Note: the PDK is modified. The flow below ran on ASAP7 with modified .lib files, in which the cells' delays, pin capacitances and power were randomly rescaled. The results are therefore not those of the original ASAP7. The other PDK files (.lef, .gds, wire RC) are unchanged.

==> config.mk <==
export PLATFORM = asap7
export DESIGN_NAME = pattern_gen_32
export DESIGN_NICKNAME = d
export VERILOG_FILES = /design/src/rtl/pattern_gen_32.sv
export SDC_FILE = /design/constraint.sdc
export NUM_CORES = 1
export LEC_CHECK = 0
export ABC_CLOCK_PERIOD_IN_PS = 635
export BC_NLDM_LIB_FILES = /design/modified/asap7sc7p5t_AO_RVT_FF_nldm_211120.lib /design/modified/asap7sc7p5t_INVBUF_RVT_FF_nldm_220122.lib /design/modified/asap7sc7p5t_OA_RVT_FF_nldm_211120.lib /design/modified/asap7sc7p5t_SIMPLE_RVT_FF_nldm_211120.lib /design/modified/asap7sc7p5t_SEQ_RVT_FF_nldm_220123.lib
export BUFFER_PORTS_ARGS = -buffer_cell BUFx2_ASAP7_75t_R
export CORE_ASPECT_RATIO = 1.5
export CORE_MARGIN = 1.2
export CORE_UTILIZATION = 50
export CORNER = BC
export CTS_CLUSTER_SIZE = 24
export DETAILED_ROUTE_END_ITERATION = 10
export PLACE_DENSITY = 0.74
export RECOVER_POWER = 100
export REMOVE_ABC_BUFFERS = 1
export SKIP_LAST_GASP = 1
export SLEW_MARGIN = 20
export SYNTH_ARGS = -nofsm -noshare
export SYNTH_HDL_FRONTEND = slang
export SYNTH_SLANG_ARGS = --single-unit
==> constraint.sdc <==
# times in ps, capacitances in fF
create_clock -name clk -period 635 [get_ports clk]
set_clock_uncertainty 20 [all_clocks]
set_input_delay 31.75 -clock clk [delete_from_list [all_inputs] [get_ports clk]]
set_output_delay 31.75 -clock clk [all_outputs]
set_load 2 [all_outputs]
==> src/rtl/pattern_gen_32.sv <==
// Counter / PRBS31 test-stream source on a valid/ready interface with single-word error injection.
// Define PATGEN_STATS_EN to implement the words_sent / errs_injected counters (tied to 0 otherwise).
module pattern_gen_32 #(
  parameter int          TARGET_CHIP  = 2,
  parameter logic [31:0] DEFAULT_SEED = 32'h0000_0001,
  parameter logic [31:0] ERR_MASK     = 32'h0000_0001
) (
  input  logic        clk,
  input  logic        arst,
  input  logic        start,
  input  logic        stop,
  input  logic        mode,
  input  logic [31:0] seed,
  input  logic [15:0] burst_len,
  input  logic        inject_err,
  output logic [31:0] dout,
  output logic        dout_valid,
  input  logic        dout_ready,
  output logic        busy,
  output logic        done,
  output logic [31:0] words_sent,
  output logic [15:0] errs_injected
);

  typedef enum logic [1:0] {IDLE, LOAD, RUN} state_e;

  state_e      state_q, state_d;
  logic        mode_q, mode_d;
  logic [31:0] seed_q, seed_d;
  logic [15:0] blen_q, blen_d, cnt_q, cnt_d;
  logic [31:0] pat_q, pat_d, dout_q, dout_d;
  logic [30:0] lfsr_q, lfsr_d;
  logic        vld_q, vld_d, busy_q, busy_d, done_q, done_d;
  logic        stop_q, stop_d, inj_q, inj_d;
  logic        hs, last;
  logic [30:0] seed31;
  logic [62:0] step;

  // Advance the LFSR 32 bits; first generated bit lands in word[31]. Returns {word, new_state}.
  function automatic logic [62:0] prbs_word(input logic [30:0] s_in);
    logic [30:0] s;
    logic [31:0] w;
    logic        b;
    s = s_in;
    w = '0;
    for (int i = 31; i >= 0; i--) begin
      b    = s[30] ^ s[27];
      s    = {s[29:0], b};
      w[i] = b;
    end
    return {w, s};
  endfunction

  assign hs     = vld_q & dout_ready;
  assign last   = hs & (stop | stop_q | ((blen_q != 16'd0) && (cnt_q == blen_q - 16'd1)));
  assign seed31 = (seed_q[30:0] == 31'd0) ? DEFAULT_SEED[30:0] : seed_q[30:0];
  assign step   = prbs_word((state_q == LOAD) ? seed31 : lfsr_q);

  always_comb begin
    state_d = state_q;
    mode_d  = mode_q;
    seed_d  = seed_q;
    blen_d  = blen_q;
    cnt_d   = cnt_q;
    pat_d   = pat_q;
    lfsr_d  = lfsr_q;
    dout_d  = dout_q;
    vld_d   = vld_q;
    done_d  = 1'b0;
    stop_d  = stop_q;
    inj_d   = inj_q;
    case (state_q)
      IDLE: if (start) begin
        state_d = LOAD;
        mode_d  = mode;
        seed_d  = seed;
        blen_d  = burst_len;
        cnt_d   = '0;
        stop_d  = 1'b0;
        inj_d   = 1'b0;
      end
      LOAD: begin
        state_d = RUN;
        vld_d   = 1'b1;
        inj_d   = inj_q | inject_err;
        if (mode_q) begin
          pat_d  = step[62:31];
          lfsr_d = step[30:0];
        end else begin
          pat_d  = seed_q;
        end
        dout_d = pat_d ^ (inj_d ? ERR_MASK : 32'd0);
      end
      RUN: begin
        stop_d = stop_q | stop;
        inj_d  = inj_q | inject_err;
        if (hs) begin
          cnt_d = cnt_q + 16'd1;
          inj_d = inject_err;
          if (mode_q) begin
            pat_d  = step[62:31];
            lfsr_d = step[30:0];
          end else begin
            pat_d  = pat_q + 32'd1;
          end
        end
        // Corruption only touches the output word; the generator always runs clean.
        if (last) begin
          state_d = IDLE;
          vld_d   = 1'b0;
          done_d  = 1'b1;
          stop_d  = 1'b0;
          inj_d   = 1'b0;
        end else begin
          dout_d = pat_d ^ (inj_d ? ERR_MASK : 32'd0);
        end
      end
      default: state_d = IDLE;
    endcase
    busy_d = (state_d != IDLE);
  end

  always_ff @(posedge clk or posedge arst) begin
    if (arst) begin
      state_q <= IDLE;
      mode_q  <= 1'b0;
      seed_q  <= '0;
      blen_q  <= '0;
      cnt_q   <= '0;
      pat_q   <= '0;
      lfsr_q  <= '0;
      dout_q  <= '0;
      vld_q   <= 1'b0;
      busy_q  <= 1'b0;
      done_q  <= 1'b0;
      stop_q  <= 1'b0;
      inj_q   <= 1'b0;
    end else begin
      state_q <= state_d;
      mode_q  <= mode_d;
      seed_q  <= seed_d;
      blen_q  <= blen_d;
      cnt_q   <= cnt_d;
      pat_q   <= pat_d;
      lfsr_q  <= lfsr_d;
      dout_q  <= dout_d;
      vld_q   <= vld_d;
      busy_q  <= busy_d;
      done_q  <= done_d;
      stop_q  <= stop_d;
      inj_q   <= inj_d;
    end
  end

  assign dout       = dout_q;
  assign dout_valid = vld_q;
  assign busy       = busy_q;
  assign done       = done_q;

`ifdef PATGEN_STATS_EN
  logic [31:0] ws_q;
  logic [15:0] ei_q;

  always_ff @(posedge clk or posedge arst) begin
    if (arst) begin
      ws_q <= '0;
      ei_q <= '0;
    end else if (state_q == IDLE && start) begin
      ws_q <= '0;
      ei_q <= '0;
    end else if (hs) begin
      ws_q <= ws_q + 32'd1;
      if (inj_q && ei_q != 16'hFFFF) ei_q <= ei_q + 16'd1;
    end
  end

  assign words_sent    = ws_q;
  assign errs_injected = ei_q;
`else
  assign words_sent    = 32'd0;
  assign errs_injected = 16'd0;
`endif

endmodule

==> asap7_excerpts/config.mk <==
# From asap7/config.mk (excerpt)
# A value set with ?= is a default, which the design's own settings replace.
export DONT_USE_CELLS          = *x1p*_ASAP7* *xp*_ASAP7*
export DONT_USE_CELLS          += SDF* ICG*
export IO_PLACER_H             ?= M4
export IO_PLACER_V             ?= M5
export MIN_ROUTING_LAYER       ?= M2
export MIN_CLK_ROUTING_LAYER   ?= M4
export MAX_ROUTING_LAYER       ?= M7
==> asap7_excerpts/tech.lef <==
# From asap7/lef/asap7_tech_1x_201209.lef (excerpt)
LAYER M2
  TYPE ROUTING ;
  DIRECTION HORIZONTAL ;
  WIDTH 0.018 ;
  PITCH 0.045 0.036 ;
END M2
LAYER M3
  TYPE ROUTING ;
  DIRECTION VERTICAL ;
  PITCH 0.036 ;
  WIDTH 0.018 ;
END M3
LAYER M4
  TYPE ROUTING ;
  DIRECTION HORIZONTAL ;
  PITCH 0.048 ;
  WIDTH 0.024 ;
END M4
LAYER M5
  TYPE ROUTING ;
  DIRECTION VERTICAL ;
  PITCH 0.048 ;
  WIDTH 0.024 ;
END M5
LAYER M6
  TYPE ROUTING ;
  DIRECTION HORIZONTAL ;
  PITCH 0.064 ;
  WIDTH 0.032 ;
END M6
LAYER M7
  TYPE ROUTING ;
  DIRECTION VERTICAL ;
  PITCH 0.064 ;
  WIDTH 0.032 ;
  TYPE ROUTING ;
  DIRECTION VERTICAL ;
END M7
# From asap7/lef/asap7sc7p5t_28_R_1x_220121a.lef (excerpt)
SITE asap7sc7p5t
  CLASS CORE ;
  SIZE 0.054 BY 0.270 ;
END asap7sc7p5t
==> asap7_excerpts/setRC.tcl <==
# From asap7/setRC.tcl (excerpt)
# kohm/um and fF/um, for estimates until the routed wires are extracted.
set_layer_rc -layer M2 -resistance 4.62311E-02 -capacitance 1.84542E-01
set_layer_rc -layer M3 -resistance 3.63251E-02 -capacitance 1.53955E-01
set_layer_rc -layer M4 -resistance 2.03083E-02 -capacitance 1.89434E-01
set_layer_rc -layer M5 -resistance 1.93005E-02 -capacitance 1.71593E-01
set_layer_rc -layer M6 -resistance 1.18619E-02 -capacitance 1.76146E-01
set_layer_rc -layer M7 -resistance 1.25311E-02 -capacitance 1.47030E-01
set_wire_rc -signal -resistance 3.23151E-02 -capacitance 1.73323E-01
set_wire_rc -clock -resistance 5.13971E-02 -capacitance 1.44549E-01
==> asap7_excerpts/modified/cells.lib <==
/* Modified .lib (not the original ASAP7 values) */
/* Excerpt of the modified library that the flow read. It holds, for a selection of cell families,
   the type with the most instances after synthesis of the first run. Some cells of the worst setup
   path after synthesis of the first run are included. Delay tables are given for some arcs of that
   path, cut to the rows and columns near its slews and loads. Of an arc's conditions, only those
   that set its delay on the path are kept. The other tables are samples, cut to their first index
   points. Units and nominal conditions, the same in each file, are given once. Everything else is
   left out. */
/* /design/modified/asap7sc7p5t_AO_RVT_FF_nldm_211120.lib (modified) */
library (asap7sc7p5t_AO_RVT_FF_nldm_211120) {
  delay_model : table_lookup;
  capacitive_load_unit (1,ff);
  leakage_power_unit : "1pW";
  time_unit : "1ps";
  voltage_unit : "1V";
  input_threshold_pct_fall : 50;
  input_threshold_pct_rise : 50;
  nom_voltage : 0.77;
  output_threshold_pct_fall : 50;
  output_threshold_pct_rise : 50;
  slew_lower_threshold_pct_fall : 10;
  slew_lower_threshold_pct_rise : 10;
  slew_upper_threshold_pct_fall : 90;
  slew_upper_threshold_pct_rise : 90;
  lu_table_template (delay_template_7x7_x1) {
    variable_1 : input_net_transition;
    variable_2 : total_output_net_capacitance;
  }
  cell (AO21x1_ASAP7_75t_R) {
    area : 0.08748;
    leakage_power () {
      value : 125.483;
    }
    pin (Y) {
      direction : output;
      function : "(A1 * A2) + (B)";
    }
    pin (A1) {
      direction : input;
      capacitance : 0.564207;
      rise_capacitance : 0.564207;
      fall_capacitance : 0.556553;
    }
    pin (A2) {
      direction : input;
      capacitance : 0.577097;
      rise_capacitance : 0.577097;
      fall_capacitance : 0.576941;
    }
    pin (B) {
      direction : input;
      capacitance : 0.577361;
      rise_capacitance : 0.570404;
      fall_capacitance : 0.577361;
    }
  }
  cell (AO221x1_ASAP7_75t_R) {
    area : 0.1458;
    pin (Y) {
      direction : output;
      function : "(A1 * A2) + (B1 * B2) + (C)";
      timing () {
        related_pin : "B2";
        timing_sense : positive_unate;
        timing_type : combinational;
        when : "(A1 * !A2 * B1 * !C)";
        cell_fall (delay_template_7x7_x1) {
          index_1 ("10, 20");
          index_2 ("0.72, 1.44, 2.88");
          values ( \
            "26.6273, 29.9218, 35.376", \
            "30.396, 33.6727, 39.1077" \
          );
        }
      }
    }
    pin (A1) {
      direction : input;
      capacitance : 0.477202;
      rise_capacitance : 0.470361;
      fall_capacitance : 0.477202;
    }
    pin (A2) {
      direction : input;
      capacitance : 0.446093;
      rise_capacitance : 0.443505;
      fall_capacitance : 0.446093;
    }
    pin (B1) {
      direction : input;
      capacitance : 0.519096;
      rise_capacitance : 0.519083;
      fall_capacitance : 0.519096;
    }
    pin (B2) {
      direction : input;
      capacitance : 0.489203;
      rise_capacitance : 0.489203;
      fall_capacitance : 0.484585;
    }
    pin (C) {
      direction : input;
      capacitance : 0.486315;
      rise_capacitance : 0.479286;
      fall_capacitance : 0.486315;
    }
  }
}
/* /design/modified/asap7sc7p5t_INVBUF_RVT_FF_nldm_220122.lib (modified) */
library (asap7sc7p5t_INVBUF_RVT_FF_nldm_211120) {
  lu_table_template (delay_template_7x7_x1) {
    variable_1 : input_net_transition;
    variable_2 : total_output_net_capacitance;
  }
  cell (BUFx2_ASAP7_75t_R) {
    area : 0.0729;
    leakage_power () {
      value : 140.036;
    }
    pin (Y) {
      direction : output;
      function : "A";
    }
    pin (A) {
      direction : input;
      capacitance : 0.513567;
      rise_capacitance : 0.513567;
      fall_capacitance : 0.513268;
    }
  }
  cell (BUFx6f_ASAP7_75t_R) {
    area : 0.1458;
    pin (Y) {
      direction : output;
      function : "A";
      timing () {
        related_pin : "A";
        timing_sense : positive_unate;
        timing_type : combinational;
        cell_fall (delay_template_7x7_x1) {
          index_1 ("10, 20");
          index_2 ("2.88, 5.76, 11.52");
          values ( \
            "19.7803, 22.1765, 26.2626", \
            "24.3321, 26.7654, 30.7766" \
          );
        }
      }
    }
    pin (A) {
      direction : input;
      capacitance : 1.18651;
      rise_capacitance : 1.18651;
      fall_capacitance : 1.18336;
    }
  }
  cell (INVx1_ASAP7_75t_R) {
    area : 0.04374;
    leakage_power () {
      value : 59.6876;
    }
    pin (Y) {
      direction : output;
      function : "!A";
    }
    pin (A) {
      direction : input;
      capacitance : 0.704227;
      rise_capacitance : 0.704188;
      fall_capacitance : 0.704227;
    }
  }
  cell (INVx6_ASAP7_75t_R) {
    area : 0.11664;
    pin (Y) {
      direction : output;
      function : "!A";
      timing () {
        related_pin : "A";
        timing_sense : negative_unate;
        timing_type : combinational;
        cell_rise (delay_template_7x7_x1) {
          index_1 ("10, 20");
          index_2 ("5.76, 11.52, 23.04");
          values ( \
            "13.5946, 18.6769, 28.4906", \
            "17.7314, 24.4509, 34.8583" \
          );
        }
      }
    }
    pin (A) {
      direction : input;
      capacitance : 3.98253;
      rise_capacitance : 3.98253;
      fall_capacitance : 3.98018;
    }
  }
}
/* /design/modified/asap7sc7p5t_OA_RVT_FF_nldm_211120.lib (modified) */
library (asap7sc7p5t_OA_RVT_FF_nldm_211120) {
  lu_table_template (delay_template_7x7_x1) {
    variable_1 : input_net_transition;
    variable_2 : total_output_net_capacitance;
  }
  power_lut_template (power_template_7x7_x1) {
    variable_1 : input_transition_time;
    variable_2 : total_output_net_capacitance;
  }
  cell (OA21x2_ASAP7_75t_R) {
    area : 0.10206;
    leakage_power () {
      value : 126.681;
    }
    pin (Y) {
      direction : output;
      function : "(A1 * B) + (A2 * B)";
      timing () {
        related_pin : "A2";
        timing_sense : positive_unate;
        timing_type : combinational;
        cell_rise (delay_template_7x7_x1) {
          index_1 ("5, 10, 20, 40");
          index_2 ("1.44, 2.88");
          values ( \
            "24.495, 28.5835", \
            "26.7141, 30.8019", \
            "31.1033, 35.1804", \
            "37.1082, 41.2918" \
          );
        }
      }
      internal_power () {
        related_pin : "B";
        when : "(!A1 * A2)";
        rise_power (power_template_7x7_x1) {
          index_1 ("5, 10, 20");
          index_2 ("1.44, 2.88, 5.76");
          values ( \
            "0.159192, 0.166559, 0.174768", \
            "0.154866, 0.161744, 0.17039", \
            "0.151379, 0.156301, 0.159333" \
          );
        }
      }
    }
    pin (A1) {
      direction : input;
      capacitance : 0.680193;
      rise_capacitance : 0.671132;
      fall_capacitance : 0.680193;
    }
    pin (A2) {
      direction : input;
      capacitance : 0.713339;
      rise_capacitance : 0.713339;
      fall_capacitance : 0.713263;
    }
    pin (B) {
      direction : input;
      capacitance : 0.699953;
      rise_capacitance : 0.699953;
      fall_capacitance : 0.692177;
    }
  }
}
/* /design/modified/asap7sc7p5t_SIMPLE_RVT_FF_nldm_211120.lib (modified) */
library (asap7sc7p5t_SIMPLE_RVT_FF_nldm_250407) {
  lu_table_template (delay_template_7x7) {
    variable_1 : input_net_transition;
    variable_2 : total_output_net_capacitance;
  }
  power_lut_template (power_template_7x7) {
    variable_1 : input_transition_time;
    variable_2 : total_output_net_capacitance;
  }
  cell (AND3x1_ASAP7_75t_R) {
    area : 0.08748;
    cell_leakage_power : 67.7064;
    leakage_power () {
      value : 67.7064;
    }
    pin (Y) {
      direction : output;
      function : "(A * B * C)";
    }
    pin (A) {
      direction : input;
      capacitance : 0.672922;
      rise_capacitance : 0.671995;
      fall_capacitance : 0.672922;
    }
    pin (B) {
      direction : input;
      capacitance : 0.63082;
      rise_capacitance : 0.63082;
      fall_capacitance : 0.619314;
    }
    pin (C) {
      direction : input;
      capacitance : 0.66478;
      rise_capacitance : 0.66478;
      fall_capacitance : 0.652482;
    }
  }
  cell (AND4x1_ASAP7_75t_R) {
    area : 0.10206;
    pin (Y) {
      direction : output;
      function : "(A * B * C * D)";
      timing () {
        related_pin : "C";
        timing_sense : positive_unate;
        timing_type : combinational;
        cell_rise (delay_template_7x7) {
          index_1 ("10, 20");
          index_2 ("0.72, 1.44");
          values ( \
            "23.958, 27.1061", \
            "25.5239, 28.6639" \
          );
        }
      }
    }
    pin (A) {
      direction : input;
      capacitance : 0.677318;
      rise_capacitance : 0.67608;
      fall_capacitance : 0.677318;
    }
    pin (B) {
      direction : input;
      capacitance : 0.632275;
      rise_capacitance : 0.632275;
      fall_capacitance : 0.621415;
    }
    pin (C) {
      direction : input;
      capacitance : 0.630474;
      rise_capacitance : 0.630474;
      fall_capacitance : 0.618651;
    }
    pin (D) {
      direction : input;
      capacitance : 0.648958;
      rise_capacitance : 0.648958;
      fall_capacitance : 0.636383;
    }
  }
  cell (NAND2x1_ASAP7_75t_R) {
    area : 0.08748;
    cell_leakage_power : 65.7205;
    leakage_power () {
      value : 65.7205;
    }
    pin (Y) {
      direction : output;
      function : "(!A) + (!B)";
      timing () {
        related_pin : "A";
        timing_sense : negative_unate;
        timing_type : combinational;
        cell_rise (delay_template_7x7) {
          index_1 ("5, 10");
          index_2 ("0.72, 1.44");
          values ( \
            "10.3916, 13.0746", \
            "12.5879, 15.287" \
          );
        }
      }
    }
    pin (A) {
      direction : input;
      capacitance : 0.841604;
      rise_capacitance : 0.841604;
      fall_capacitance : 0.815342;
    }
    pin (B) {
      direction : input;
      capacitance : 0.842829;
      rise_capacitance : 0.841573;
      fall_capacitance : 0.842829;
    }
  }
  cell (NOR2x1_ASAP7_75t_R) {
    area : 0.08748;
    cell_leakage_power : 59.6348;
    leakage_power () {
      value : 59.6348;
    }
    pin (Y) {
      direction : output;
      function : "(!A * !B)";
      timing () {
        related_pin : "A";
        timing_sense : negative_unate;
        timing_type : combinational;
        cell_rise (delay_template_7x7) {
          index_1 ("5, 10");
          index_2 ("0.72, 1.44");
          values ( \
            "12.0128, 15.3573", \
            "14.1705, 17.6218" \
          );
        }
      }
    }
    pin (A) {
      direction : input;
      capacitance : 1.01318;
      rise_capacitance : 0.979058;
      fall_capacitance : 1.01318;
    }
    pin (B) {
      direction : input;
      capacitance : 1.0269;
      rise_capacitance : 1.0269;
      fall_capacitance : 1.02507;
    }
  }
  cell (OR3x1_ASAP7_75t_R) {
    area : 0.08748;
    cell_leakage_power : 138.333;
    leakage_power () {
      value : 138.333;
    }
    pin (Y) {
      direction : output;
      function : "(A) + (B) + (C)";
      timing () {
        related_pin : "A";
        timing_sense : positive_unate;
        timing_type : combinational;
        cell_rise (delay_template_7x7) {
          index_1 ("5, 10, 20");
          index_2 ("0.72, 1.44, 2.88");
          values ( \
            "11.2836, 13.6347, 18.0414", \
            "12.8732, 15.2272, 19.6423", \
            "15.0444, 17.4323, 21.9079" \
          );
        }
      }
    }
    pin (A) {
      direction : input;
      capacitance : 0.496808;
      rise_capacitance : 0.496808;
      fall_capacitance : 0.495875;
    }
    pin (B) {
      direction : input;
      capacitance : 0.466022;
      rise_capacitance : 0.45711;
      fall_capacitance : 0.466022;
    }
    pin (C) {
      direction : input;
      capacitance : 0.491164;
      rise_capacitance : 0.481204;
      fall_capacitance : 0.491164;
    }
  }
  cell (TIEHIx1_ASAP7_75t_R) {
    area : 0.04374;
    cell_leakage_power : 1.45294;
    leakage_power () {
      value : 1.45294;
    }
    pin (H) {
      direction : output;
      function : "1";
    }
  }
  cell (XNOR2x2_ASAP7_75t_R) {
    area : 0.16038;
    cell_leakage_power : 293.293;
    leakage_power () {
      value : 293.293;
    }
    pin (Y) {
      direction : output;
      function : "(A * B) + (!A * !B)";
      timing () {
        related_pin : "A";
        timing_sense : negative_unate;
        timing_type : combinational;
        when : "!B";
        cell_fall (delay_template_7x7) {
          index_1 ("10, 20");
          index_2 ("1.44, 2.88");
          values ( \
            "33.0822, 36.3804", \
            "36.1388, 39.4225" \
          );
        }
      }
      internal_power () {
        related_pin : "B";
        rise_power (power_template_7x7) {
          index_1 ("5, 10");
          index_2 ("1.44, 2.88, 5.76");
          values ( \
            "1.1147, 1.13229, 1.14722", \
            "1.10405, 1.12059, 1.13643" \
          );
        }
      }
    }
    pin (A) {
      direction : input;
      capacitance : 0.909082;
      rise_capacitance : 0.903697;
      fall_capacitance : 0.909082;
    }
    pin (B) {
      direction : input;
      capacitance : 0.852046;
      rise_capacitance : 0.852046;
      fall_capacitance : 0.771302;
    }
  }
}
/* /design/modified/asap7sc7p5t_SEQ_RVT_FF_nldm_220123.lib (modified) */
library (asap7sc7p5t_SEQ_RVT_FF_nldm_220123) {
  lu_table_template (delay_template_7x7) {
    variable_1 : input_net_transition;
    variable_2 : total_output_net_capacitance;
  }
  power_lut_template (passive_power_template_7x1) {
    variable_1 : input_transition_time;
  }
  cell (DFFASRHQNx1_ASAP7_75t_R) {
    area : 0.37908;
    leakage_power () {
      value : 274.566;
    }
    pin (QN) {
      direction : output;
      function : "IQN";
      timing () {
        related_pin : "CLK";
        timing_sense : non_unate;
        timing_type : rising_edge;
        cell_rise (delay_template_7x7) {
          index_1 ("5, 10");
          index_2 ("2.88, 5.76");
          values ( \
            "61.1231, 73.8981", \
            "63.1401, 75.9124" \
          );
        }
      }
    }
    pin (CLK) {
      direction : input;
      capacitance : 0.508184;
      rise_capacitance : 0.508184;
      fall_capacitance : 0.507988;
      internal_power () {
        when : "(!D * !RESETN * !SETN * !QN)";
        rise_power (passive_power_template_7x1) {
          index_1 ("5, 10");
          values ( \
            "0.264255, 0.260431" \
          );
        }
      }
    }
    pin (D) {
      direction : input;
      capacitance : 0.629663;
      rise_capacitance : 0.629663;
      fall_capacitance : 0.626716;
    }
    pin (RESETN) {
      direction : input;
      capacitance : 0.810938;
      rise_capacitance : 0.810938;
      fall_capacitance : 0.808306;
    }
    pin (SETN) {
      direction : input;
      capacitance : 1.1761;
      rise_capacitance : 1.17373;
      fall_capacitance : 1.1761;
    }
    ff (IQN,IQNN) {
      clear : "!SETN";
      clocked_on : "CLK";
      next_state : "!D";
      preset : "!RESETN";
    }
  }
}
(results with the modified .lib)
# ---- After elaboration in Yosys (flattened, before gate mapping)
# Index checks and enable logic that the tools add are counted.
dict set report word_totals {
  regBits 167
  inputBits 55
}
dict set report op_classes {
  n_bitwise 39
  n_eq_ne 7
  reduce_logical 15
  n_mux 32
  add_sub_neg 3
}
# op n
set ops {}
lappend ops {{32-bit two-way mux} 6}
lappend ops {{32-bit one-hot mux with 2 select lines} 2}
lappend ops {{31-bit two-way mux} 4}
lappend ops {{32-bit by 1-bit XOR with 32-bit output} 2}
lappend ops {{31-bit one-hot mux with 2 select lines} 1}
lappend ops {{32-bit by 1-bit adder with 32-bit output, second input constant} 1}
lappend ops {{16-bit two-way mux} 2}
lappend ops {{16-bit one-hot mux with 2 select lines} 1}
lappend ops {{1-bit XOR} 32}
lappend ops {{31-bit logical NOT} 1}
lappend ops {{16-bit by 1-bit adder with 16-bit output, second input constant} 1}
lappend ops {{16-bit == test} 1}
lappend ops {{16-bit nonzero test} 1}
lappend ops {{16-bit by 1-bit subtractor with 16-bit output, second input constant} 1}
lappend ops {{2-bit AND reduction} 6}
lappend ops {{1-bit two-way mux} 10}
lappend ops {{2-bit inequality test, second input constant} 4}
lappend ops {{2-bit one-hot mux with 3 select lines} 1}
lappend ops {{2-bit nonzero test} 3}
lappend ops {{2-bit two-way mux} 2}
lappend ops {{1-bit one-hot mux with 2 select lines} 2}
lappend ops {{1-bit OR} 3}
lappend ops {{1-bit one-hot mux with 3 select lines} 1}
lappend ops {{3-bit AND reduction} 1}
lappend ops {{6 further kinds} 7}

# ---- Depth between registers and ports, before layout
# Gate-level depths: netlist of the first run.
dict set report depth {
  ltp_word 11
  ltp_mapped 12
  ltp_nobuf 9
}

# ---- Least setup slack after synthesis of the first run
# No wires, ideal clock.
dict set report synth_path {
  path_kind {register -> register}
  from {register blen_q[0]}
  to {register dout_q[17], in the netlist dout[17]}
  t_arrival_ps 380.1
  slack_ps 215.0
  setup_ps 19.9
  required_time_ps 595.1
  n_path_buf 3
  stages_incl_launch_ff 13
  cell_sequence {DFFASRHQNx1 AND4x1 BUFx6f AND4x1 XNOR2x2 AND3x1 OA211x2 AO221x1 BUFx6f AND2x4 INVx6 BUFx12f OA21x2}
}
dict set report synth_between {
  elab_chain_len 7
  word_cells_on_any_way 8
  cone_classes {add/sub (1); eq/ne (2); bitwise (2); reduce/logical (3)}
}
# item line
set synth_lines {}
lappend synth_lines {{start: declaration} 30} ;# logic [15:0] blen_q, blen_d, cnt_q, cnt_d;
lappend synth_lines {{start signal: assignment} 142} ;# blen_q <= blen_d;
lappend synth_lines {{16-bit by 1-bit subtractor with 16-bit output} 55} ;# assign last = hs & (stop | stop_q | ((blen_q != 16'd0) && (cnt_q == blen_q - 16'd1)));
lappend synth_lines {{16-bit == test} 55}
lappend synth_lines {{1-bit logical AND (*)} 55}
lappend synth_lines {{1-bit OR (*)} 55}
lappend synth_lines {{1-bit bitwise AND (*)} 55}
lappend synth_lines {{2-bit inequality test (no source line) (*)} --}
lappend synth_lines {{2-bit AND reduction (no source line) (*)} --}
lappend synth_lines {{end signal: assignment} 146} ;# dout_q <= dout_d;
lappend synth_lines {{end: declaration} 31} ;# logic [31:0] pat_q, pat_d, dout_q, dout_d;
# Every way passes the cells marked *; elsewhere a longest branch is shown, timed or not.
# A chain may end at the register's enable or synchronous reset.

# ---- Worst setup path in the final report of the first run
dict set report layout_path {
  from {register state_q[1]}
  to {register lfsr_q[6]}
}
dict set report layout_between {
  elab_chain_len 6
  word_cells_on_any_way 10
  cone_classes {eq/ne (3); mux (4); bitwise (1); reduce/logical (2)}
}
# item line
set layout_lines {}
lappend layout_lines {{start: declaration} 27} ;# state_e state_q, state_d;
lappend layout_lines {{start signal: assignment} 139} ;# state_q <= state_d;
lappend layout_lines {{2-bit by 1-bit == test with 1-bit output} {57, 72}}
lappend layout_lines {{31-bit two-way mux} 57} ;# assign step = prbs_word((state_q == LOAD) ? seed31 : lfsr_q);
lappend layout_lines {{1-bit XOR} 47} ;# b = s[30] ^ s[27];
lappend layout_lines {{31-bit two-way mux} {86, 100}}
lappend layout_lines {{31-bit two-way mux} 97} ;# if (hs) begin
lappend layout_lines {{31-bit one-hot mux with 2 select lines} 72} ;# case (state_q)
lappend layout_lines {{end signal: assignment} 145} ;# lfsr_q <= lfsr_d;
lappend layout_lines {{end: declaration} 32} ;# logic [30:0] lfsr_q, lfsr_d;
# Parallel ways exist; a longest one is shown, timed or not. The select of a mux whose other input is x is not followed.

# ---- The excerpt's cells in the synthesized netlist of the first run
# cell n total_area_um2
set synth_cell_usage {}
lappend synth_cell_usage {DFFASRHQNx1 167 63.306}
lappend synth_cell_usage {BUFx2 123 8.967}
lappend synth_cell_usage {OA21x2 102 10.410}
lappend synth_cell_usage {AO21x1 101 8.835}
lappend synth_cell_usage {INVx1 80 3.499}
lappend synth_cell_usage {NAND2x1 77 6.736}
lappend synth_cell_usage {AND3x1 71 6.211}
lappend synth_cell_usage {XNOR2x2 62 9.944}
lappend synth_cell_usage {OR3x1 55 4.811}
lappend synth_cell_usage {NOR2x1 25 2.187}
lappend synth_cell_usage {AO221x1 15 2.187}
lappend synth_cell_usage {AND4x1 13 1.327}
lappend synth_cell_usage {BUFx6f 2 0.292}
lappend synth_cell_usage {INVx6 1 0.117}
lappend synth_cell_usage {TIEHIx1 1 0.044}
lappend synth_cell_usage {{other types (26)} 297 35.094}
lappend synth_cell_usage {total 1192 163.967}

# ---- Cell delays on the worst setup path before layout of the first run
# No wires, ideal clock.
dict set report synth_launch {
  path_kind {register -> register}
  launch_clock_arrival_ps 0.0
}
# cell arc edges in_slew_ps fanout load_cap_fF cell_delay_ps t_out_ps
set synth_path_arcs {}
lappend synth_path_arcs {DFFASRHQNx1 {CLK -> QN} {rise -> rise} 0.0 6 4.59 66.7 66.7}
lappend synth_path_arcs {AND4x1 {A -> Y} {rise -> rise} 49.1 3 2.41 37.1 103.8}
lappend synth_path_arcs {BUFx6f {A -> Y} {rise -> rise} 22.9 10 7.45 27.2 131.0}
lappend synth_path_arcs {AND4x1 {C -> Y} {rise -> rise} 16.6 1 0.90 25.8 156.8}
lappend synth_path_arcs {XNOR2x2 {A -> Y} {rise -> fall} 13.3 1 0.62 32.2 189.0}
lappend synth_path_arcs {AND3x1 {B -> Y} {fall -> fall} 8.4 2 1.17 14.3 203.4}
lappend synth_path_arcs {OA211x2 {B -> Y} {fall -> fall} 9.0 1 0.48 40.1 243.5}
lappend synth_path_arcs {AO221x1 {B2 -> Y} {fall -> fall} 14.2 1 1.18 30.3 273.8}
lappend synth_path_arcs {BUFx6f {A -> Y} {fall -> fall} 14.6 7 4.10 22.9 296.7}
lappend synth_path_arcs {AND2x4 {B -> Y} {fall -> fall} 10.5 2 4.60 18.0 314.8}
lappend synth_path_arcs {INVx6 {A -> Y} {fall -> rise} 10.3 6 7.48 15.2 330.0}
lappend synth_path_arcs {BUFx12f {A -> Y} {rise -> rise} 19.3 10 8.30 24.3 354.3}
lappend synth_path_arcs {OA21x2 {A2 -> Y} {rise -> rise} 13.1 1 0.63 25.8 380.1}
dict set report synth_path_end {
  t_arrival_ps 380.1
  required_time_ps 595.1
  slack_ps 215.0
}

(results with the modified .lib)
==> flow_metrics.tcl, run 1 <==
set metrics [dict create \
    status "finished, final reports clean" \
    root_buffer "BUFx8" \
    portBuffers 89 \
    yosys_warnings 1 \
    power_frac_seq_pct 27.5 \
    yosysTopAreaCell "DFFASRHQNx1" \
    num-nets-final 1649 \
    dpl-instance-area_sq_um 176 \
    diodes 0 \
    fp.dieH_microns 24.6 \
    ant_nets 0 \
    insertion_delay_ps 90 \
    arrival_ps 650 \
    area_growth_pct 20.2 \
    grt_first_pass_wirelength_mm 6.14 \
    vias 12677 \
    core_sq_um 322 \
    grt_max_degree 74 \
    setup.worst_path.end_class "flip-flop" \
    worst_pin_slew_ps 273 \
    cts_buffer_depth 2 \
    comb_power_share_pct 59.9 \
    synth-seq-area-share_pct 38.6 \
    layout-drive-gt1-share_pct 39.5 \
    syn_area_sq_um 164 \
    fin_area_sq_um 197 \
    nFillCells 1655 \
    p_sw_share_pct 46.0 \
    final_cell_mix "BUFx2 (297), DFFASRHQNx1 (167), TIEHIx1 (167)" \
    synthCells 1192 \
    post-route-min-period_ps 591 \
    synth_seq_cells 167 \
    register_area_sq_um 63.3 \
    grt_remaining_overflow 0 \
    cp_max_fo 48 \
    place.gp.congestion 0.615 \
    postSynthAreaPerCell_sq_um 0.138 \
    max_cap_viol_count 0 \
    max-slew-margin-rel_pct 14.8 \
    async_flop_share_pct 100 \
    cp_slowest_cell "OA211x2" \
    drc 0 \
    final_core_util_pct 61.1 \
    wl_mm 3.97 \
    dr.pass1.iters 4 \
    switchingPower_mw 1.29 \
    h-tree-depth 4 \
    power_density_nw_per_um2 14300 \
    path_class "reg2reg" \
    ys_types 41 \
    ir_worst_vdd_v 0.00392 \
    fmax_ghz 1.69 \
    ys.flop_type "DFFASRHQNx1" \
    die_x_microns 17.2 \
    synthDominantCellAreaShare_pct 38.6 \
    fin_crit_sh_pct 93.1 \
    cts_setup_buffers 0 \
    critPathLaunchType "flip-flop" \
    clkPwrFrac_pct 12.6 \
    rows 81 \
    finalMaxSlewViolations 0 \
    hp-class "in2reg" \
    grtUsageTotal_pct 11.3 \
    cts_sinks 167 \
    finalSetupViolations 0 \
    ys_top_cells_by_area "DFFASRHQNx1 (39%), OA21x2 (6.3%), XNOR2x2 (6.1%), BUFx2 (5.5%), AO21x1 (5.4%)" \
    leakage_nw 153 \
    multi_input_area_sq_um 86.8 \
    initial_utilization_pct 50.9 \
    final_common_cell "BUFx2" \
    numCtsBuffers 17 \
    drt_iter0_markers 388 \
    grt_pass1_vias 11572 \
    clk_pin_slew_ps 17 \
    p_int_mw 1.52 \
    final-hold-violation-count 0 \
    fp.dieArea_sq_um 422 \
    ios 138 \
    crit_chain "INVx1 -> NAND2x1 -> BUFx2 -> NAND2x1 -> AND3x1 -> OA211x2 -> AO21x1" \
    rsz0062_at_grt "false" \
    power_mw 2.81 \
    wire_per_inst_microns 2.24 \
    cp.required_ps 694 \
    viasPerCell 7.17 \
    crit_path_frequent_cell "NAND2x1" \
    cts_tree "done" \
    crit_path_max_incr_delay_ps 114 \
    hpwl_mm 2.77 \
]
## Yosys cell counts, types with 34 or more instances
cell / instances
AND3x1: 71
OA21x2: 102
OAI21x1: 34
NAND2x1: 77
INVx1: 80
OR3x1: 55
XNOR2x2: 62
AO21x1: 101
DFFASRHQNx1: 167
BUFx2: 123
AOI21x1: 49
AND2x2: 53
## through the flow
| stage | std cells | hold WS (ps) | setup TNS, ps | worst slack, ps |
|---|---|---|---|---|
| floorplan | 1274 | 13.7 | -18292 | -331 |
| global placement | 1543 | 34.1 | 0 | 98.0 |
| detailed placement | 1543 | 34.6 | 0 | 88.3 |
| CTS | 1768 | 0.0755 | 0 | 82.6 |
| global route | 1769 | 0.0549 | 0 | 35.9 |
| finish | 1769 | 3.29 | 0 | 44.1 |
## power groups by stage
stage / Clock, mW / Combinational (mW) / Sequential [mW]
3_5_place_dp: 0 / 1.61 / 0.774
6_report: 0.355 / 1.69 / 0.772
3_3_place_gp: 0 / 1.60 / 0.774
2_1_floorplan: 0 / 1.42 / 0.763
4_1_cts: 0.357 / 1.67 / 0.768
5_1_grt: 0.370 / 1.75 / 0.783
## per-layer routing
layer	vias up	global-route usage [%]	routed length, microns
M3	905	24.2	2090
M2	7013	25.0	1380
M7	-	0	0
M4	98	2.40	386
M1	4659	-	-
M6	0	0	1
M5	2	3.08	106
## repair_timing
| action | 4_1_cts | 5_1_grt |
|---|---|---|
| gates resized for setup | 0 | 0 |
| hold buffers | 193 | 0 |
| hold endpoints to repair | 80 | 0 |
## area by class of cell
| type | count | area share [%] |
|---|---|---|
| Inverter | 81 | 1.81 |
| Multi-Input combinational cell | 811 | 44.1 |
| Timing Repair Buffer | 301 | 11.2 |
| Clock buffer | 18 | 2.75 |
| Tie cell | 215 | 4.77 |
| Tap cell | 162 | 2.40 |
| Sequential cell | 167 | 32.1 |
| Clock inverter | 14 | 0.895 |
## state kept, by name (all words and copies together), names as in the netlist, 2 cells and up
register / cells
pat_q: 32
dout: 32
state_q: 2
lfsr_q: 31
cnt_q: 16
blen_q: 16
seed_q: 32
## critical path: cells and delay by family, from the launching register on
kind / cells / cell delay, ps
buffers and inverters: 2 / 173
AO/OA/AOI/OAI: 2 / 138
AND/OR/NAND/NOR: 3 / 152
flip-flops: 1 / 74
## kinds of logic after synthesis
logic type                Yosys count  synth area share [%]
and+or+nand+nor                   360                  20.3
AOI/OAI and AO/OA                 357                  23.5
buffers and inverters             212                  8.39
DFF                               167                  38.6
xor gates and xnor gates           94                  9.21
other                               2                0.0534
## final timing paths
check                           start          to  slack, ps  cells after the start
max reg2reg                state_q[1]   lfsr_q[6]         44                      7
min in group asynchronous        arst  seed_q[20]         33                      5
min                          seed[28]  seed_q[28]          3                      5
min reg2reg                  dout[12]    dout[12]         34                      1
max                        state_q[1]   lfsr_q[6]         44                      7
max in group asynchronous        arst    cnt_q[3]        406                      6
Power figures use the tool's default switching activity.
==> run 2: changes to the inputs <==
- ABC_CLOCK_PERIOD_IN_PS: 635 -> 600
- CAP_MARGIN: unset -> 20
- PLACE_DENSITY: 0.74 -> 0.71
- clock period: 635 -> 600 ps (I/O delays scaled with it)
(results with the modified .lib)
==> flow_metrics.tcl, run 2 (synthesized netlist as in run 1, its figures left out) <==
set metrics [dict create \
    rows 81 \
    grt_remaining_overflow 0 \
    grtUsageTotal_pct 11.4 \
    m2Wirelength_mm 1.41 \
    final_common_cell "BUFx2" \
    final_core_util_pct 61.1 \
    routed-wl-m3_mm 2.15 \
    portBuffers 89 \
    fp.dieArea_sq_um 422 \
    switchingPower_mw 1.36 \
    cp.required_ps 659 \
    arrival_ps 633 \
    insertion_delay_ps 89 \
    max_cap_viol_count 0 \
    critPathLaunchType "flip-flop" \
    r2r_end "lfsr_q[6]" \
    numCtsBuffers 17 \
    finalMaxSlewViolations 77 \
    setup.worst_path.end_class "flip-flop" \
    cts_tree "done" \
    p_int_mw 1.60 \
    vias 12795 \
    power_density_nw_per_um2 15000 \
    reg2reg_depth 8 \
    dpl-instance-area_sq_um 177 \
    pre_cts_ws_ps 24.6 \
    viasPerCell 7.20 \
    ir_worst_vdd_v 0.00493 \
    max-slew-margin-rel_pct -34.9 \
    grt_first_pass_wirelength_mm 6.20 \
    initial_utilization_pct 50.9 \
    drt_iter0_markers 389 \
    fin_crit_sh_pct 95.7 \
    h-tree-depth 4 \
    power_frac_seq_pct 27.7 \
    grt_max_degree 77 \
    dr.pass1.iters 4 \
    hp-class "in2reg" \
    ios 138 \
    clk_pin_slew_ps 16 \
    hold_depth 5 \
    path_class "reg2reg" \
    diodes 0 \
    cts_buffer_depth 2 \
    final-hold-violation-count 0 \
    cp_max_fo 32 \
    clkPwrFrac_pct 12.0 \
    place.gp.congestion 0.607 \
    fin_area_sq_um 197 \
    num-nets-final 1656 \
    fin_cells 1776 \
    m4_length_microns 380 \
    whs_ps 5.15 \
    layout-drive-gt1-share_pct 39.9 \
    die_x_microns 17.2 \
    wire_per_inst_microns 2.27 \
    core_sq_um 322 \
    area_growth_pct 20.1 \
    fmax_ghz 1.74 \
    status "finished with violations" \
    reg2reg_slack_ps 26 \
    min_to "seed_q[12]" \
    root_buffer "BUFx8" \
    post-route-min-period_ps 574 \
    wl_mm 4.03 \
    cts_sinks 167 \
    failed_checks "slew limit" \
    drc 0 \
    finalSetupViolations 0 \
    dpl.cell_count 1546 \
    leakage_nw 154 \
    rsz0062_at_grt "false" \
    r2r-start "state_q[0]" \
    hold_path_startpoint "seed[12]" \
    worst_pin_slew_ps 432 \
    grt_pass1_vias 11375 \
    ant_nets 0 \
    fp.dieH_microns 24.6 \
    comb_power_share_pct 60.3 \
    final_cell_mix "BUFx2 (304), DFFASRHQNx1 (167), TIEHIx1 (167)" \
    p_sw_share_pct 45.8 \
    hpwl_mm 2.82 \
    layout_setup_ws_ps 25.8 \
]
==> run 2: final cells by class <==
cell class,instances,area [sq um]
fill,1672,125
multi-input combinational,811,86.8
sequential,167,63.3
timing repair buffer,308,22.7
tie,215,9.40
clock buffer,20,5.53
tap,162,4.72
inverter,81,3.59
clock inverter,12,0.948
==> run 2: critical path, stage by stage (launching register included) <==
cell and delay (ps):
DFFASRHQNx1 52, BUFx2 45, INVx1 30, NAND2x1 101, BUFx6f 55, NAND2x1 15
AND3x1 88, OA211x2 113, AO21x1 25
==> run 2: worst max path at each step <==
stage | endpoint | start | slack, ps | cells after the start
after floorplan | lfsr_q[6] | state_q[0] | -366 | 6
after global placement | lfsr_q[6] | state_q[1] | 31 | 7
after detailed placement | lfsr_q[6] | state_q[1] | 25 | 7
after CTS | lfsr_q[6] | state_q[1] | 18 | 7
after global routing | lfsr_q[6] | state_q[0] | 17 | 8
final | lfsr_q[6] | state_q[0] | 26 | 8
==> run 2: timing repair <==
action | in CTS | in global routing
gates resized for setup | 0 | 1
hold buffers | 198 | 0
hold endpoints to repair | 203 | 0
setup buffers | 0 | 0
endpoints found under the setup margin | 0 | 1
==> run 2: power groups by stage <==
stage	sequential, mW	clock [mW]	combinational [mW]
2_1_floorplan	0.808	0	1.50
3_3_place_gp	0.821	0	1.70
3_5_place_dp	0.821	0	1.71
4_1_cts	0.814	0.359	1.77
5_1_grt	0.831	0.370	1.86
6_report	0.819	0.355	1.79
==> run 2: layer usage <==
layer,GRT usage [%],vias up,share of wire (%)
M7,0,-,0
M4,2.51,74,9.4
M1,-,4671,-
M5,2.84,0,2.3
M3,25.0,847,53
M2,25.2,7203,35
M6,0,0,0
==> run 2: through the flow <==
stage                     power (mW)  setup TNS (ps)
after detailed placement        2.54               0
after global routing            3.06               0
after floorplan                 2.31          -26954
after global placement          2.52               0
after CTS                       2.94               0
final                           2.96               0
==> run 3: changes to the inputs <==
- PLACE_DENSITY: 0.71 -> 0.79
(results with the modified .lib)
==> flow_metrics.tcl, run 3 (synthesized netlist as in run 1, its figures left out) <==
set metrics [dict create \
    rsz0062_at_grt "false" \
    fp.dieH_microns 24.6 \
    grt_pass1_vias 11704 \
    path_class "reg2reg" \
    diodes 0 \
    dr.pass1.iters 4 \
    worst_pin_slew_ps 444 \
    num-nets-final 1653 \
    final_common_cell "BUFx2" \
    hp-class "in2reg" \
    fp.dieArea_sq_um 422 \
    grtUsageTotal_pct 11.2 \
    vias 12800 \
    cts_setup_buffers 0 \
    grt_first_pass_wirelength_mm 6.16 \
    register_area_sq_um 63.3 \
    cts_tree "done" \
    status "finished with violations" \
    cts_buffer_depth 2 \
    final-hold-violation-count 0 \
    rows 81 \
    place.gp.congestion 0.602 \
    h-tree-depth 4 \
    wl_mm 3.97 \
    nFillCells 1609 \
    fin_crit_sh_pct 91.8 \
    power_density_nw_per_um2 15100 \
    grt_max_degree 85 \
    critPathLaunchType "flip-flop" \
    initial_utilization_pct 50.9 \
    max-slew-margin-rel_pct -38.9 \
    finalMaxSlewViolations 85 \
    post-route-min-period_ps 551 \
    die_x_microns 17.2 \
    layout-drive-gt1-share_pct 39.5 \
    multi_input_area_sq_um 86.7 \
    core_sq_um 322 \
    cts-resized-gates 0 \
    cp_slowest_cell "NAND2x1" \
    numCtsBuffers 17 \
    arrival_ps 597 \
    cts_hold_buf 193 \
    fin_cells 1771 \
    cts_sinks 167 \
    portBuffers 89 \
    ant_nets 0 \
    crit_chain "INVx1 -> NAND2x1 -> BUFx2 -> AND2x2 -> INVx6 -> OA21x2" \
    cp.required_ps 646 \
    grt_remaining_overflow 0 \
    area_growth_pct 20.1 \
    layout_setup_ws_ps 49.0 \
    wire_per_inst_microns 2.24 \
    crit_path_max_incr_delay_ps 102 \
    max_cap_viol_count 0 \
    insertion_delay_ps 89 \
    leakage_nw 153 \
    drt_iter0_markers 335 \
    cp_max_fo 34 \
    viasPerCell 7.23 \
    ios 138 \
    ir_worst_vdd_v 0.00391 \
    failed_checks "slew limit" \
    setup.worst_path.end_class "flip-flop" \
    root_buffer "BUFx8" \
    final_cell_mix "BUFx2 (297), DFFASRHQNx1 (167), TIEHIx1 (167)" \
    dpl.cell_count 1547 \
    clk_pin_slew_ps 17 \
    fmax_ghz 1.81 \
    drc 0 \
    hpwl_mm 2.76 \
    finalSetupViolations 0 \
    pre_cts_ws_ps 118 \
]
run 3: area by class of cell:
class,count,share of cell area (%)
sequential,167,32.2
tap,162,2.40
clock inverter,10,0.541
tie,215,4.78
inverter,81,1.84
timing repair buffer,305,11.4
multi-input combinational,811,44.0
clock buffer,20,2.85
run 3: worst paths after layout:
| kind | end | depth (start not counted) | startpoint | slack, ps |
|---|---|---|---|---|
| worst max-delay path | dout[2] | 6 | state_q[0] | 49 |
| max in group asynchronous | pat_q[9] | 6 | arst | 354 |
| worst min register to register | dout[25] | 1 | dout[25] | 35 |
| min in group asynchronous | seed_q[23] | 6 | arst | 32 |
| worst max register to register | dout[2] | 6 | state_q[0] | 49 |
| worst min-delay path | blen_q[6] | 5 | burst_len[6] | 3 |
run 3: metal layers:
metal	global-route usage [%]	routed length, microns	up-vias
M7	0	0	-
M6	0	0	0
M5	3.22	116	0
M4	2.53	437	87
M3	24.5	2110	976
M2	24.4	1300	7074
M1	-	-	4663
run 3: report_power, final:
| group | internal, mW | total (mW) | switching (mW) |
|---|---|---|---|
| logic | 0.868 | 1.79 | 0.922 |
| registers | 0.564 | 0.818 | 0.254 |
| clock network | 0.171 | 0.356 | 0.185 |
run 3: metrics by stage:
| stage | TNS, ps | hold WS (ps) | area, sq um | power (mW) | util, % |
|---|---|---|---|---|---|
| finish | 0 | 3.20 | 197 | 2.96 | 61.1 |
| global route | 0 | 1.06 | 197 | 3.06 | 61.1 |
| CTS | 0 | 0.0183 | 197 | 2.94 | 61.2 |
| detailed placement | 0 | 35.2 | 177 | 2.54 | 54.8 |
| global placement | 0 | 33.9 | 177 | 2.52 | 54.8 |
| floorplan | -26954 | 11.9 | 163 | 2.31 | - |
run 3: critical path: cells and delay by family, from the launching register on:
family	cells	cell delay (ps)
buffers and inverters	3	188
AO/OA/AOI/OAI	1	44
flip-flops	1	96
AND/OR/NAND/NOR	2	152
